**src/rtl/agc_pkg.sv**
```systemverilog
// Shared constants and types for the AGC shift controller.
//   SHIFT_W_DEF     default width of the shift amount
//   TARGET_MSB_DEF  default target bit position of the peak's leading one
//   MAX_SHIFT_DEF   default upper clamp on the shift amount
//   HOLD_MS_DEF     default number of ms windows needed before a 1-step decay
//   SAT_POS/SAT_NEG 16-bit signed saturation limits
//   agc_state_e     gain-update FSM state encoding
package agc_pkg;

  localparam int unsigned SHIFT_W_DEF    = 5;
  localparam int unsigned TARGET_MSB_DEF = 13;
  localparam int unsigned MAX_SHIFT_DEF  = 16;
  localparam int unsigned HOLD_MS_DEF    = 8;

  localparam logic [15:0] SAT_POS = 16'h7FFF;
  localparam logic [15:0] SAT_NEG = 16'h8000;

  typedef enum logic [1:0] {
    ST_IDLE    = 2'd0,
    ST_CAPTURE = 2'd1,
    ST_COMPUTE = 2'd2,
    ST_APPLY   = 2'd3
  } agc_state_e;

endpackage

```
**src/rtl/agc_shift_ctrl_if.sv**
```systemverilog
// Signal bundle between the AGC shift controller and its environment.
//   ms_in, peak_in        1 ms strobe level and per-ms unsigned peak
//   data_in, data_valid   32-bit signed sample stream
//   data_out, out_valid   16-bit shifted, saturated sample stream
//   shift, sat_flag       applied shift and per-window saturation flag
//   manual_en/shift       manual shift override (only with AGC_MANUAL_EN)
// Modports: slave = controller side, master = environment side.
interface agc_shift_ctrl_if
  import agc_pkg::*;
#(
  parameter int unsigned SHIFT_W = SHIFT_W_DEF
);

  logic               ms_in;
  logic [31:0]        peak_in;
  logic [31:0]        data_in;
  logic               data_valid;
  logic [15:0]        data_out;
  logic               out_valid;
  logic [SHIFT_W-1:0] shift;
  logic               sat_flag;
`ifdef AGC_MANUAL_EN
  logic               manual_en;
  logic [SHIFT_W-1:0] manual_shift;
`endif

  modport slave (
    input  ms_in,
    input  peak_in,
    input  data_in,
    input  data_valid,
`ifdef AGC_MANUAL_EN
    input  manual_en,
    input  manual_shift,
`endif
    output data_out,
    output out_valid,
    output shift,
    output sat_flag
  );

  modport master (
    output ms_in,
    output peak_in,
    output data_in,
    output data_valid,
`ifdef AGC_MANUAL_EN
    output manual_en,
    output manual_shift,
`endif
    input  data_out,
    input  out_valid,
    input  shift,
    input  sat_flag
  );

endinterface

```
**src/rtl/agc_shift_ctrl_lead_one_32.sv**
```systemverilog
// 32-bit leading-one priority encoder (combinational).
//   din   input word
//   idx   index of the highest set bit (0 when din is zero)
//   zero  din is all zeros
module lead_one_32 (
  input  logic [31:0] din,
  output logic [4:0]  idx,
  output logic        zero
);

  always_comb begin
    idx  = '0;
    zero = (din == '0);
    // Ascending scan: the last hit is the highest set bit.
    for (int unsigned i = 0; i < 32; i++) begin
      if (din[i]) idx = 5'(i);
    end
  end

endmodule

```
**src/rtl/agc_shift_ctrl.sv**
```systemverilog
// AGC shift controller: turns the per-ms peak into a barrel-shift gain
// (immediate attack, HOLD_MS-window decay) and applies it to the sample
// stream with 16-bit saturation.
//   clk, rst  clock and asynchronous active-high reset
//   bus       agc_shift_ctrl_if.slave (ms/peak in, samples in/out, status)
// Optional macro AGC_MANUAL_EN adds a manual shift override.
module agc_shift_ctrl
  import agc_pkg::*;
#(
  parameter int unsigned TARGET_MSB = TARGET_MSB_DEF,
  parameter int unsigned MAX_SHIFT  = MAX_SHIFT_DEF,
  parameter int unsigned HOLD_MS    = HOLD_MS_DEF,
  parameter int unsigned SHIFT_W    = SHIFT_W_DEF
) (
  input logic             clk,
  input logic             rst,
  agc_shift_ctrl_if.slave bus
);

  localparam int unsigned HOLD_W = (HOLD_MS > 1) ? $clog2(HOLD_MS) : 1;
  localparam logic [SHIFT_W-1:0] MAX_SHIFT_V = SHIFT_W'(MAX_SHIFT);
  localparam logic [HOLD_W-1:0]  HOLD_LAST   = HOLD_W'(HOLD_MS - 1);

  agc_state_e         state_q, state_d;
  logic               ms_r1_q, ms_r2_q;
  logic [31:0]        pk_q, pk_d;
  logic [SHIFT_W-1:0] desired_q, desired_d, desired_calc;
  logic [SHIFT_W-1:0] shift_q, shift_d;
  logic [HOLD_W-1:0]  hold_q, hold_d;
  logic [15:0]        data_out_q, data_out_d;
  logic               out_valid_q;
  logic               sat_acc_q, sat_acc_d;
  logic               sat_flag_q, sat_flag_d;

  logic               ms_edge;
  logic [4:0]         lead_idx;
  logic               lead_zero;
  logic [31:0]        diff;
  logic signed [31:0] shifted;
  logic               sat_now;

  assign ms_edge = ms_r1_q & ~ms_r2_q;

  lead_one_32 u_lead (
    .din  (pk_q),
    .idx  (lead_idx),
    .zero (lead_zero)
  );

  always_comb begin
    diff = '0;
    if (!lead_zero && (32'(lead_idx) > 32'(TARGET_MSB)))
      diff = 32'(lead_idx) - 32'(TARGET_MSB);
    if (diff > 32'(MAX_SHIFT))
      diff = 32'(MAX_SHIFT);
    desired_calc = SHIFT_W'(diff);
  end

  always_comb begin
    state_d   = state_q;
    pk_d      = pk_q;
    desired_d = desired_q;
    shift_d   = shift_q;
    hold_d    = hold_q;
    unique case (state_q)
      ST_IDLE:    if (ms_edge) state_d = ST_CAPTURE;
      ST_CAPTURE: begin
        pk_d    = bus.peak_in;
        state_d = ST_COMPUTE;
      end
      ST_COMPUTE: begin
        desired_d = desired_calc;
        state_d   = ST_APPLY;
      end
      ST_APPLY: begin
        state_d = ST_IDLE;
        if (desired_q > shift_q) begin
          shift_d = desired_q;
          hold_d  = '0;
        end else if (desired_q < shift_q) begin
          if (hold_q == HOLD_LAST) begin
            shift_d = shift_q - 1'b1;
            hold_d  = '0;
          end else begin
            hold_d = hold_q + 1'b1;
          end
        end else begin
          hold_d = '0;
        end
      end
      default:    state_d = ST_IDLE;
    endcase
`ifdef AGC_MANUAL_EN
    // Manual override wins over any APPLY update in the same cycle.
    if (bus.manual_en) begin
      shift_d = (bus.manual_shift > MAX_SHIFT_V) ? MAX_SHIFT_V : bus.manual_shift;
      hold_d  = '0;
    end
`endif
  end

  always_comb begin
    shifted    = $signed(bus.data_in) >>> shift_q;
    data_out_d = data_out_q;
    sat_now    = 1'b0;
    if (bus.data_valid) begin
      if (shifted > 32'sd32767) begin
        data_out_d = SAT_POS;
        sat_now    = 1'b1;
      end else if (shifted < -32'sd32768) begin
        data_out_d = SAT_NEG;
        sat_now    = 1'b1;
      end else begin
        data_out_d = shifted[15:0];
      end
    end
    // A saturation in the edge cycle belongs to the window that starts there.
    sat_acc_d  = ms_edge ? sat_now : (sat_acc_q | sat_now);
    sat_flag_d = ms_edge ? sat_acc_q : sat_flag_q;
  end

  always_ff @(posedge clk or posedge rst) begin
    if (rst) begin
      state_q     <= ST_IDLE;
      ms_r1_q     <= 1'b0;
      ms_r2_q     <= 1'b0;
      pk_q        <= '0;
      desired_q   <= '0;
      shift_q     <= '0;
      hold_q      <= '0;
      data_out_q  <= '0;
      out_valid_q <= 1'b0;
      sat_acc_q   <= 1'b0;
      sat_flag_q  <= 1'b0;
    end else begin
      state_q     <= state_d;
      ms_r1_q     <= bus.ms_in;
      ms_r2_q     <= ms_r1_q;
      pk_q        <= pk_d;
      desired_q   <= desired_d;
      shift_q     <= shift_d;
      hold_q      <= hold_d;
      data_out_q  <= data_out_d;
      out_valid_q <= bus.data_valid;
      sat_acc_q   <= sat_acc_d;
      sat_flag_q  <= sat_flag_d;
    end
  end

  assign bus.data_out  = data_out_q;
  assign bus.out_valid = out_valid_q;
  assign bus.shift     = shift_q;
  assign bus.sat_flag  = sat_flag_q;

endmodule

```
**src/flat_wrapper.sv**
```systemverilog
// flat-port wrapper written by rule: the top's interface ports become plain ports
module agc_shift_ctrl_flat import agc_pkg::*;
#(
  parameter int unsigned TARGET_MSB = TARGET_MSB_DEF,
  parameter int unsigned MAX_SHIFT  = MAX_SHIFT_DEF,
  parameter int unsigned HOLD_MS    = HOLD_MS_DEF,
  parameter int unsigned SHIFT_W    = SHIFT_W_DEF
)
  (clk, rst, bus_ms_in, bus_peak_in, bus_data_in, bus_data_valid, bus_data_out, bus_out_valid, bus_shift, bus_sat_flag);
  agc_shift_ctrl_if #(.SHIFT_W(SHIFT_W)) bus_i ();
  input logic clk;
  input logic rst;
  input wire logic [$bits(bus_i.ms_in)-1:0] bus_ms_in;
  input wire logic [$bits(bus_i.peak_in)-1:0] bus_peak_in;
  input wire logic [$bits(bus_i.data_in)-1:0] bus_data_in;
  input wire logic [$bits(bus_i.data_valid)-1:0] bus_data_valid;
  output wire logic [$bits(bus_i.data_out)-1:0] bus_data_out;
  output wire logic [$bits(bus_i.out_valid)-1:0] bus_out_valid;
  output wire logic [$bits(bus_i.shift)-1:0] bus_shift;
  output wire logic [$bits(bus_i.sat_flag)-1:0] bus_sat_flag;
  assign bus_i.ms_in = bus_ms_in;
  assign bus_i.peak_in = bus_peak_in;
  assign bus_i.data_in = bus_data_in;
  assign bus_i.data_valid = bus_data_valid;
  assign bus_data_out = bus_i.data_out;
  assign bus_out_valid = bus_i.out_valid;
  assign bus_shift = bus_i.shift;
  assign bus_sat_flag = bus_i.sat_flag;
  agc_shift_ctrl #(.TARGET_MSB(TARGET_MSB), .MAX_SHIFT(MAX_SHIFT), .HOLD_MS(HOLD_MS), .SHIFT_W(SHIFT_W)) u_core (.clk(clk), .rst(rst), .bus(bus_i));
endmodule
```
**config.mk**
```make
export PLATFORM = ihp-sg13g2
export DESIGN_NAME = agc_shift_ctrl_flat
export DESIGN_NICKNAME = d
export VERILOG_FILES = /design/src/rtl/agc_pkg.sv /design/src/rtl/agc_shift_ctrl_if.sv /design/src/rtl/agc_shift_ctrl_lead_one_32.sv /design/src/rtl/agc_shift_ctrl.sv /design/src/flat_wrapper.sv
export SDC_FILE = /design/constraint.sdc
export NUM_CORES = 1
export LEC_CHECK = 0
export ABC_CLOCK_PERIOD_IN_PS = 4800
export BUFFER_PORTS_ARGS = -buffer_cell sg13g2_buf_4
export CAP_MARGIN = 10
export CORE_ASPECT_RATIO = 0.9
export CORE_MARGIN = 20
export CORE_UTILIZATION = 64
export DETAILED_ROUTE_END_ITERATION = 10
export PLACE_DENSITY = 0.89
export SETUP_SLACK_MARGIN = 0.4
export SLEW_MARGIN = 10
export SYNTH_ARGS = -nofsm -noshare
export SYNTH_HDL_FRONTEND = slang
export SYNTH_SLANG_ARGS = --single-unit
export TNS_END_PERCENT = 5
```
**constraint.sdc**
```tcl
create_clock -name clk -period 4.8 [get_ports clk]
set_input_delay 0.48 -clock clk [delete_from_list [all_inputs] [get_ports clk]]
set_output_delay 0.48 -clock clk [all_outputs]
set_load 0.01 [all_outputs]
```
* After elaboration in Yosys (flattened, before gate mapping)
Cells that the tools add are included.
** Word-level totals
- Output and inout bits :: 23
- Register bits :: 68
- Logic and storage cells :: 83
- Bits of input ports :: 68
** Operators by class
- Magnitude comparators :: 6
- Reductions and logical operators :: 7
- Mux-type cells :: 47
- Equal/unequal tests :: 5
- Bitwise logic cells :: 3
- Shifts and indexed selects :: 1
- $add $sub $neg :: 3
** Operators with widths (count)
- 5-bit two-way mux :: 34
- 32-bit by 16-bit > comparator with 1-bit output, second input constant :: 1
- 32-bit by 5-bit > comparator with 1-bit output, second input constant :: 1
- 32-bit logical NOT :: 1
- 32-bit by 16-bit < comparator with 1-bit output, second input constant :: 1
- 16-bit two-way mux :: 2
- 32-bit two-way mux :: 1
- 32-bit by 5-bit >>> shifter with 32-bit output :: 1
- 3-bit two-way mux :: 3
- 2-bit one-hot mux with 4 select lines :: 1
- 5-bit by 4-bit subtractor with 6-bit output, second input constant :: 1
- 5-bit by 4-bit > comparator with 1-bit output, second input constant :: 1
- 5-bit > comparator :: 1
- 5-bit < comparator :: 1
- 1-bit two-way mux :: 5
- 5-bit by 1-bit subtractor with 5-bit output, second input constant :: 1
- 2-bit equality test, second input constant :: 2
- 2-bit nonzero test :: 2
- 3-bit by 1-bit adder with 3-bit output, second input constant :: 1
- 3-bit equality test, second input constant :: 1
- 3-bit AND reduction :: 1
- 2-bit by 1-bit equality test with 1-bit output, second input constant :: 1
- 2-bit logical NOT :: 1
- 2-bit two-way mux :: 1
- 6 further kinds :: 6

* Depth between registers and ports, before layout
Gate-level depths: netlist (run 1).
- Depth after elaboration :: 36
- Depth in mapped cells :: 12
- Gate-level depth less buffers :: 7

* By module
From an unflattened synthesis (run 1), not the netlist that was laid out.
** Second synthesis, totals
- Cells, all modules :: 589
- Area, all modules :: 9909.1 um^2
** Modules (own cells, without submodules)
- agc_shift_ctrl :: sequential area each 3331.2 um^2, cells each 520, area an instance 9221.4 um^2, times used 1
- lead_one_32 :: sequential area each 0.0 um^2, cells each 69, area an instance 687.7 um^2, times used 1

* Worst setup path before layout (run 1)
No wires, ideal clock.
- Path type :: input -> register
- Start :: input bus_data_in[28]
- End :: register u_core.data_out_q[0] (netlist: u_core.bus.data_out[0])
- Buffers on the path :: 3
- Arrival :: 1.670 ns
- Path slack :: 3.004 ns
- Stages :: 10
- Setup time :: 0.126 ns
- Cells stage by stage :: buf_2 > mux4_1 > mux2_1 > a22oi_1 > nand4_1 > or4_1 > buf_4 > o21ai_1 > buf_4 > nand3_1
** Between the ends
- Longest elaborated chain between the ends :: 4
- Elaborated cells on any way between the ends :: 5
- Classes of those cells :: order compare: 2; shift: 1; mux: 2
** RTL lines
- start, declared :: line flat_wrapper.sv:15 : input wire logic [$bits(bus_i.data_in)-1:0] bus_data_in;
- 32-bit by 5-bit >>> shifter with 32-bit output (*) :: line agc_shift_ctrl.sv:103 : shifted = $signed(bus.data_in) >>> shift_q;
- 32-bit by 16-bit < comparator with 1-bit output :: line agc_shift_ctrl.sv:110 : end else if (shifted < -32'sd32768) begin
- 16-bit two-way mux :: line agc_shift_ctrl.sv:110
- 16-bit two-way mux (*) :: line agc_shift_ctrl.sv:107 : if (shifted > 32'sd32767) begin
- end signal, assigned :: line agc_shift_ctrl.sv:143 : data_out_q <= data_out_d;
- end, declared :: line agc_shift_ctrl.sv:30 : logic [15:0] data_out_q, data_out_d;
Every way passes the cells marked *; elsewhere a longest branch is shown, timed or not.
A chain may end at the register's enable or synchronous reset.

* Final worst setup path (run 1)
- Start :: register u_core.shift_q[1] (netlist: u_core.bus.shift[1])
- End :: register u_core.data_out_q[4] (netlist: u_core.bus.data_out[4])
** Between the ends
- Longest elaborated chain between the ends :: 4
- Elaborated cells on any way between the ends :: 5
- Classes of those cells :: order compare: 2; shift: 1; mux: 2
** RTL lines
- start, declared :: line agc_shift_ctrl.sv:28 : logic [SHIFT_W-1:0] shift_q, shift_d;
- start signal, assigned :: line agc_shift_ctrl.sv:141 : shift_q <= shift_d;
- 32-bit by 5-bit >>> shifter with 32-bit output (*) :: line agc_shift_ctrl.sv:103
- 32-bit by 16-bit < comparator with 1-bit output :: line agc_shift_ctrl.sv:110
- 16-bit two-way mux :: line agc_shift_ctrl.sv:110
- 16-bit two-way mux (*) :: line agc_shift_ctrl.sv:107
Marked as above.

==> flow_metrics.env, run 1 <==
export IMPL_worstMarginPinSlew_ps=457
export IMPL_min_period_ps=2750
export IMPL_antenna_found_initial=0
export IMPL_synth_area_leaders="dfrbpq_1, mux2_1, mux4_1, o21ai_1, nand2_1"
export IMPL_syn_cell_area_um2=9980
export IMPL_cts_setup_buffers=0
export IMPL_clock_sinks=67
export IMPL_p_per_area_nw_per_um2=299
export IMPL_fmax_ghz=0.363
export IMPL_syn_nets=667
export IMPL_core_area_um2=14900
export IMPL_grt_pass1_vias=5308
export IMPL_gp_congestion=0.521
export IMPL_numCtsBuffers=17
export IMPL_status="finished with violations"
export IMPL_die_area_um2=27200
export IMPL_end_kind="flip-flop"
export IMPL_hold_path_end="u_core.ms_r2_q"
export IMPL_wl_metal4_mm=1.31
export IMPL_power_leakage_nw=297
export IMPL_fin_crit_sh=0.574
export IMPL_critPathLaunchType="flip-flop"
export IMPL_yosys_area_top_type="dfrbpq_1"
export IMPL_h_tree_depth=4
export IMPL_synth_seq_cells=67
export IMPL_dp_slack_ps=2140
export IMPL_final_area_um2=11600
export IMPL_synth_top_area_share=0.329
export IMPL_clock_skew_ps=3.88
export IMPL_post_cts_resized=0
export IMPL_clock_path_buffers=2
export IMPL_critical_path_class="reg2reg"
export IMPL_grt_pass1_wl_mm=35.5
export IMPL_crit_start="u_core.bus.shift[1]"
export IMPL_ys_top_cells_by_count="mux2_1, o21ai_1, dfrbpq_1"
export IMPL_finalSetupTns_ps=0
export IMPL_ant_nets=0
export IMPL_routed_wl_metal3_mm=10.6
export IMPL_yosysWarnings=1
export IMPL_viasPerCell=7.26
export IMPL_grt_max_degree=17
export IMPL_vias=5279
export IMPL_hold_viol=0
export IMPL_place_port_buffers=89
export IMPL_cts_tree="done"
export IMPL_relSlewSlack=0.818
export IMPL_cp_arrival_ps=2960
export IMPL_nWellTaps=0
export IMPL_hold_depth=0
export IMPL_wirelength_mm=22.5
export IMPL_fin_ws_ps=2050
export IMPL_die_w_um=172
export IMPL_synth_most_common_cell="mux2_1"
export IMPL_rr_startpoint="u_core.bus.shift[1]"
export IMPL_first_pass_iters=5
export IMPL_antenna_diode_count=0
export IMPL_worstPathRequired_ps=5010
export IMPL_syn_inst=599
export IMPL_clkLatencyLatePin_ps=330
export IMPL_whs_ps=214
export IMPL_worstRegToRegCells=12
export IMPL_grt_overflow=0
export IMPL_drv_fanout=1
export IMPL_wl_metal2_mm=10.6
export IMPL_fp_dieH_um=158
export IMPL_syn_mean_instance_area_um2=16.7
export IMPL_drive_gt1_frac=0.154
export IMPL_drc=0
export IMPL_hold_class="reg2reg"
export IMPL_dpl_cell_area_um2=11100
export IMPL_timing_rr_end="u_core.bus.data_out[4]"
export IMPL_ir_worst_vdd_mv=6.73
export IMPL_ys_flop_type="dfrbpq_1"
export IMPL_rows=30
export IMPL_drv_cap=0
export IMPL_initial_core_util=0.671
export IMPL_gr_usage_all_layers=0.112
export IMPL_critPathMaxFanout=8
export IMPL_r2r_slack_ps=2050
export IMPL_path_clk_slew_ps=30
export IMPL_wire_per_inst_um=30.9
export IMPL_area_growth_pct=16.0
export IMPL_ys_types=35
export IMPL_hold_start="u_core.ms_r1_q"
export IMPL_finalSetupViolCount=0
export IMPL_cts_hold_buffers_added=0
export IMPL_drt_iter0_markers=449
export IMPL_slew_viol_final=0
export IMPL_final_nets=784
export IMPL_io_pins=91
export IMPL_dp_hpwl_mm=18.1
export IMPL_violations="fanout limit"
export IMPL_seq_area_frac_synth=0.329
export IMPL_fill_cells=598
export IMPL_cts_root_buffer="buf_4"
export IMPL_rsz0062_at_grt="false"
-- cell families after synthesis --
kind of cell    Yosys count  synth area share
simple gates            213             0.192
compound gates          136             0.138
mux                     110             0.268
buf+inv                  71            0.0698
flops                    67             0.329
xor+xnor                  2           0.00291
-- cell type report --
type	instances	area (µm²)	share of cell area
clock buffer	17	392	0.0339
clock inverter	13	70.8	0.00612
inverter	25	136	0.0118
multi-input combinational	461	6000	0.518
sequential	67	3280	0.284
timing repair buffer	144	1690	0.146
-- layer usage --
metal | vias to the layer above | share of wire | track usage
Metal2 | 2463 | 0.47 | 0.265
Metal4 | 4 | 0.058 | 0.00228
Metal3 | 263 | 0.47 | 0.188
Metal5 | - | 0.00018 | 0
Metal1 | 2549 | - | -
-- critical path, cell delays in order (launching register included) --
cell	delay, ps
dfrbpq_1	180
buf_1	190
buf_1	220
buf_1	230
buf_1	230
mux4_1	180
nor2_1	50
nor4_1	340
nand4_1	260
nor4_1	360
buf_1	230
o21ai_1	110
nand3_1	50
-- through the flow --
stage / std cells / utilization / power, W
2_1_floorplan: 599 / - / 0.00257
3_3_place_gp: 697 / 0.747 / 0.00291
3_5_place_dp: 697 / 0.747 / 0.00299
4_1_cts: 727 / 0.779 / 0.00342
5_1_grt: 727 / 0.779 / 0.00364
6_report: 727 / 0.779 / 0.00346
-- cell usage in the layout, fill, tap and decap left out, drive strengths merged --
cell	n
nand2	43
buf	161
or4	6
a221oi	17
nand4	5
dfrbpq	67
nand3	21
a21oi	28
nor4	17
nand2b	21
mux4	34
xnor2	1
a22oi	10
nand3b	4
and2	11
nor2	44
nor2b	11
mux2	76
o21ai	73
and4	1
and3	3
nor3	15
or2	9
inv	38
xor2	1
or3	2
a21o	8
-- flip-flops by register name (all words and copies together), names as in the netlist --
signal                count
u_core.desired_q          5
u_core.pk_q              31
u_core.bus.out_valid      1
u_core.hold_q             3
u_core.ms_r1_q            1
u_core.sat_acc_q          1
u_core.bus.shift          5
u_core.bus.data_out      16
u_core.bus.sat_flag       1
u_core.state_q            2
u_core.ms_r2_q            1
-- worst max-delay path by stage --
stage                                         to  slack [ps]  depth (start not counted)
after floorplan           u_core.bus.data_out[0]        2940                          1
after detailed placement  u_core.bus.data_out[4]        2140                         12
after global placement    u_core.bus.data_out[4]        2280                         12
after global routing      u_core.bus.data_out[1]        1890                         12
final                     u_core.bus.data_out[4]        2050                         12
after CTS                 u_core.bus.data_out[4]        2120                         12
-- power breakdown --
part / internal, W / switching, W
sequential: 0.00111 / 0.000162
combinational: 0.000861 / 0.000904
clock: 0.000259 / 0.000167
No activity file was read; power rests on OpenSTA's default activity.
==> run 2: changes to the inputs <==
--- a/config.mk
+++ b/config.mk
@@ -5,14 +5,14 @@
 export SDC_FILE = /design/constraint.sdc
 export NUM_CORES = 1
 export LEC_CHECK = 0
-export ABC_CLOCK_PERIOD_IN_PS = 4800
+export ABC_CLOCK_PERIOD_IN_PS = 2800
 export BUFFER_PORTS_ARGS = -buffer_cell sg13g2_buf_4
 export CAP_MARGIN = 10
 export CORE_ASPECT_RATIO = 0.9
 export CORE_MARGIN = 20
-export CORE_UTILIZATION = 64
+export CORE_UTILIZATION = 59
 export DETAILED_ROUTE_END_ITERATION = 10
-export PLACE_DENSITY = 0.89
+export PLACE_DENSITY = 0.83
 export SETUP_SLACK_MARGIN = 0.4
 export SLEW_MARGIN = 10
 export SYNTH_ARGS = -nofsm -noshare
==> constraint.sdc (replaced) <==
create_clock -name clk -period 2.8 [get_ports clk]
set_input_delay 0.28 -clock clk [delete_from_list [all_inputs] [get_ports clk]]
set_output_delay 0.28 -clock clk [all_outputs]
set_load 0.01 [all_outputs]
==> run 2 against run 1 <==
  * The flow still finishes with violations (fanout limit)
  * Final cell count grew 0.55%
  * Routed wire length down 1.8%
  * Register-to-register slack worse by 1500 ps
  * Maximum frequency increased by 23%
  * Combinational power grew 71%
  * Sequential power up 72%
  * Sequential share of layout area fell by 0.097 points
==> flow_metrics.env, run 2 (synthesis gave the netlist of run 1 again) <==
export IMPL_status="finished with violations"
export IMPL_violations="fanout limit"
export IMPL_area_growth_pct=16.4
export IMPL_grt_max_degree=17
export IMPL_nWellTaps=0
export IMPL_post_cts_resized=0
export IMPL_ir_worst_vdd_mv=7.83
export IMPL_hold_viol=0
export IMPL_initial_core_util=0.622
export IMPL_clock_skew_ps=3.03
export IMPL_cp_arrival_ps=2450
export IMPL_final_nets=788
export IMPL_drc=0
export IMPL_dp_slack_ps=607
export IMPL_antenna_diode_count=0
export IMPL_h_tree_depth=4
export IMPL_relSlewSlack=0.814
export IMPL_dpl_cell_area_um2=11100
export IMPL_grt_busiest_layer="Metal2"
export IMPL_dp_hpwl_mm=18.2
export IMPL_wire_per_inst_um=30.2
export IMPL_worstPathRequired_ps=3000
export IMPL_first_pass_iters=4
export IMPL_fill_cells=728
export IMPL_power_leakage_nw=360
export IMPL_layout_commonest_cell="buf_4"
export IMPL_grt_overflow=0
export IMPL_grtUsagemetal3=0.172
export IMPL_fmax_ghz=0.445
export IMPL_drv_cap=0
export IMPL_worstMarginPinSlew_ps=467
export IMPL_rsz0062_at_grt="false"
export IMPL_cts_setup_buffers=0
export IMPL_fin_ws_ps=554
export IMPL_place_port_buffers=89
export IMPL_largest_reg_flops=31
export IMPL_ant_nets=0
export IMPL_die_w_um=177
export IMPL_fin_crit_sh=0.802
export IMPL_critPathLaunchType="flip-flop"
export IMPL_final_area_um2=11600
export IMPL_io_pins=91
export IMPL_path_clk_slew_ps=30
export IMPL_metal4_usage=0.00127
export IMPL_clkLatencyLatePin_ps=330
export IMPL_slew_viol_final=0
export IMPL_critPathMaxFanout=7
export IMPL_hold_class="in2reg"
export IMPL_top_register="u_core.pk_q"
export IMPL_finalSetupTns_ps=0
export IMPL_fp_dieH_um=163
export IMPL_viasPerCell=6.96
export IMPL_clock_path_buffers=2
export IMPL_drv_fanout=1
export IMPL_finalSetupViolCount=0
export IMPL_clock_sinks=67
export IMPL_grt_pass1_wl_mm=34.5
export IMPL_drive_gt1_frac=0.161
export IMPL_die_area_um2=28900
export IMPL_gr_usage_all_layers=0.103
export IMPL_p_per_area_nw_per_um2=509
export IMPL_rows=31
export IMPL_core_area_um2=16000
export IMPL_end_kind="flip-flop"
export IMPL_antenna_found_initial=0
export IMPL_drt_iter0_markers=395
export IMPL_cts_hold_buffers_added=0
export IMPL_critical_path_class="reg2reg"
export IMPL_gp_congestion=0.523
export IMPL_cts_tree="done"
export IMPL_metal2_usage=0.249
export IMPL_numCtsBuffers=17
export IMPL_cts_root_buffer="buf_4"
export IMPL_vias=5086
export IMPL_most_common_layout_cells="buf_4, mux2_1, o21ai_1, dfrbpq_1, buf_1"
export IMPL_wirelength_mm=22.1
export IMPL_grt_pass1_vias=5229
export IMPL_min_period_ps=2250
## run 2: cell count changes in the layout (fill, tap and decap cells not counted), sizes merged
cell  previous run  this run
buf            161       165
## run 2: worst max-delay path, cell delays in order (launching register included)
cell and delay [ps]:
dfrbpq_1 240, buf_1 140, buf_1 230, mux2_1 250
mux4_1 230, nand2_1 60, nand4_1 130, or4_1 320
o21ai_1 270, buf_1 170, nand3_1 90
## run 2: per-layer routing
layer	vias up	wire length, µm
Metal5	-	32
Metal3	168	10400
Metal4	3	812
Metal2	2354	10800
Metal1	2561	-
## run 2: through the flow
| stage | util | hold WS, ps | cells | power [W] |
|---|---|---|---|---|
| 3_3_place_gp | 0.695 | 199 | 701 | 0.00501 |
| 5_1_grt | 0.724 | 1.22 | 731 | 0.00623 |
| 4_1_cts | 0.724 | 23.8 | 731 | 0.00587 |
| 3_5_place_dp | 0.695 | 203 | 701 | 0.00514 |
| 6_report | 0.724 | 35.8 | 731 | 0.00591 |
| 2_1_floorplan | - | 193 | 599 | 0.00440 |
## run 2: cell type report
cell class,count,area (µm²),share of cell area
Clock buffer,17,392,0.0338
Clock inverter,13,70.8,0.00609
Inverter,25,136,0.0117
Multi-Input combinational cell,461,6000,0.517
Sequential cell,67,3280,0.283
Timing Repair Buffer,148,1730,0.149
## run 2: path summary, 6_finish.rpt
kind	end	slack, ps	cells past startpoint	start
min	u_core.ms_r1_q	40	1	bus_ms_in
min in group asynchronous	u_core.pk_q[22]	290	2	rst
max reg2reg	u_core.bus.data_out[11]	550	10	u_core.bus.shift[1]
max	u_core.bus.data_out[11]	550	10	u_core.bus.shift[1]
min reg2reg	u_core.ms_r2_q	220	0	u_core.ms_r1_q
max in group asynchronous	u_core.pk_q[7]	1810	5	rst
## run 2: power by group
part / switching [W] / total (W) / internal, W
sequential: 0.000276 / 0.00218 / 0.00190
clock: 0.000274 / 0.000718 / 0.000444
combinational: 0.00153 / 0.00302 / 0.00149
==> run 3: changes to the inputs <==
--- a/config.mk
+++ b/config.mk
@@ -5,7 +5,7 @@
 export SDC_FILE = /design/constraint.sdc
 export NUM_CORES = 1
 export LEC_CHECK = 0
-export ABC_CLOCK_PERIOD_IN_PS = 2800
+export ABC_CLOCK_PERIOD_IN_PS = 2250
 export BUFFER_PORTS_ARGS = -buffer_cell sg13g2_buf_4
 export CAP_MARGIN = 10
 export CORE_ASPECT_RATIO = 0.9
==> constraint.sdc (replaced) <==
create_clock -name clk -period 2.25 [get_ports clk]
set_input_delay 0.225 -clock clk [delete_from_list [all_inputs] [get_ports clk]]
set_output_delay 0.225 -clock clk [all_outputs]
set_load 0.01 [all_outputs]
==> run 3 against run 2 <==
  * Sequential share of layout area is 0.84 points lower
  * The flow still finishes with violations (fanout limit)
  * Clock-buffer cell count did not move
  * Worst hold slack better by 18 ps
==> flow_metrics.env, run 3 (synthesis gave the netlist of run 1 again) <==
export IMPL_cp_arrival_ps=2040
export IMPL_critPathLaunchType="flip-flop"
export IMPL_power_frac_seq=0.359
export IMPL_power_leakage_nw=347
export IMPL_rows=31
export IMPL_worstRegToRegCells=11
export IMPL_drc=0
export IMPL_finalSetupViolCount=0
export IMPL_fmax_ghz=0.546
export IMPL_critPathMaxFanout=8
export IMPL_most_common_layout_cells="buf_4, o21ai_1, mux2_1, dfrbpq_1, buf_1"
export IMPL_numCtsBuffers=17
export IMPL_p_sw_w=0.00265
export IMPL_slew_viol_final=0
export IMPL_path_clk_slew_ps=30
export IMPL_p_int_w=0.00489
export IMPL_viasPerCell=6.98
export IMPL_combPwrFrac=0.521
export IMPL_antenna_found_initial=0
export IMPL_gp_congestion=0.523
export IMPL_vias=5272
export IMPL_drt_iter0_markers=402
export IMPL_rr_startpoint="u_core.bus.shift[1]"
export IMPL_finalSetupTns_ps=0
export IMPL_pwr_share_clk=0.120
export IMPL_crit_start="u_core.bus.shift[1]"
export IMPL_nWellTaps=0
export IMPL_place_port_buffers=89
export IMPL_largest_reg_flops=31
export IMPL_r2r_slack_ps=420
export IMPL_h_tree_depth=4
export IMPL_grt_pass1_vias=5213
export IMPL_switching_share=0.351
export IMPL_die_w_um=177
export IMPL_die_area_um2=28900
export IMPL_top_register="u_core.pk_q"
export IMPL_ir_worst_vdd_mv=6.91
export IMPL_wire_per_inst_um=29.9
export IMPL_io_pins=91
export IMPL_relSlewSlack=0.815
export IMPL_critical_path_class="reg2reg"
export IMPL_total_power_w=0.00755
export IMPL_timing_rr_end="u_core.bus.data_out[7]"
export IMPL_p_per_area_nw_per_um2=630
export IMPL_crit_path_end="u_core.bus.data_out[7]"
export IMPL_cts_root_buffer="buf_4"
export IMPL_cts_tree="done"
export IMPL_worstPathRequired_ps=2450
export IMPL_initial_core_util=0.622
export IMPL_area_growth_pct=20.1
export IMPL_dp_hpwl_mm=18.2
export IMPL_ant_nets=0
export IMPL_status="finished with violations"
export IMPL_final_nets=812
export IMPL_clock_skew_ps=5.92
export IMPL_worstMarginPinSlew_ps=464
export IMPL_grt_max_degree=17
export IMPL_wirelength_mm=22.6
export IMPL_grt_pass1_wl_mm=34.7
export IMPL_violations="fanout limit"
export IMPL_min_period_ps=1830
export IMPL_clkLatencyLatePin_ps=330
export IMPL_clock_sinks=67
export IMPL_antenna_diode_count=0
export IMPL_fp_dieH_um=163
export IMPL_drv_fanout=1
export IMPL_grt_overflow=0
export IMPL_gr_usage_all_layers=0.104
export IMPL_clock_path_buffers=2
export IMPL_drive_gt1_frac=0.196
export IMPL_rsz0062_at_grt="true"
export IMPL_layout_commonest_cell="buf_4"
export IMPL_end_kind="flip-flop"
export IMPL_drv_cap=0
export IMPL_hold_viol=0
export IMPL_first_pass_iters=5
export IMPL_fin_crit_sh=0.814
export IMPL_core_area_um2=16000
export IMPL_hold_class="in2reg"
## run 3: changes by cell type in the layout (fill, tap and decap cells not counted), moves of 3 or more
cell	before	now
nor4_1	15	12
buf_8	16	19
mux2_2	1	4
buf_4	90	96
nor4_2	2	5
buf_1	53	59
buf_2	6	13
mux2_1	75	72
## run 3: final cells by class
class,count,area [µm²]
multi-input cells,461,6060
fillers,686,4050
flip-flops and latches,67,3290
repair buffers,172,2030
clock buffers,17,392
inverters,25,143
clock inverters,13,70.8
## run 3: critical path: stages, from the launching register on
cell and delay [ps]:
dfrbpq_2 230, buf_8 100, buf_4 110, mux2_2 200, mux4_1 210, or4_1 190, a221oi_1 150, buf_2 130
nand2_1 60, o21ai_1 120, buf_2 130, nand3_1 80
## run 3: worst min-delay path by stage
stage	from	to	slack [ps]	cells past startpoint
6_report	bus_peak_in[19]	u_core.pk_q[19]	50	3
5_1_grt	bus_peak_in[13]	u_core.pk_q[13]	40	3
4_1_cts	bus_peak_in[19]	u_core.pk_q[19]	50	3
2_1_floorplan	u_core.ms_r1_q	u_core.ms_r2_q	190	0
3_3_place_gp	u_core.ms_r1_q	u_core.ms_r2_q	200	0
3_5_place_dp	u_core.ms_r1_q	u_core.ms_r2_q	210	0
## run 3: timing repair
item / 4_1_cts / 5_1_grt
setup buffers: 0 / 12
hold buffers: 2 / 0
hold endpoints to repair: 2 / 0
endpoints found under the setup margin: 21 / 21
pin swaps: 1 / 8
resized for setup: 9 / 27
## run 3: layer usage
layer	routed length, µm	track usage
Metal3	10600	0.175
Metal2	10900	0.249
Metal4	955	0.00111
Metal5	41	0
## run 3: power by group through the flow
stage,combinational [W],sequential (W),clock [W]
after detailed placement,0.00372,0.00272,0
after CTS,0.00374,0.00271,0.000920
after global placement,0.00359,0.00269,0
after floorplan,0.00284,0.00264,0
final,0.00393,0.00271,0.000907
after global routing,0.00419,0.00276,0.000967
## run 3: metrics by stage
stage	worst slack, ps	util	cell area (µm²)	hold slack [ps]	instances
after global placement	296	0.703	11300	201	711
after global routing	343	0.747	12000	39.2	755
after CTS	356	0.735	11800	47.2	743
final	418	0.747	12000	54.2	755
after floorplan	565	-	9980	193	599
after detailed placement	178	0.703	11300	205	711
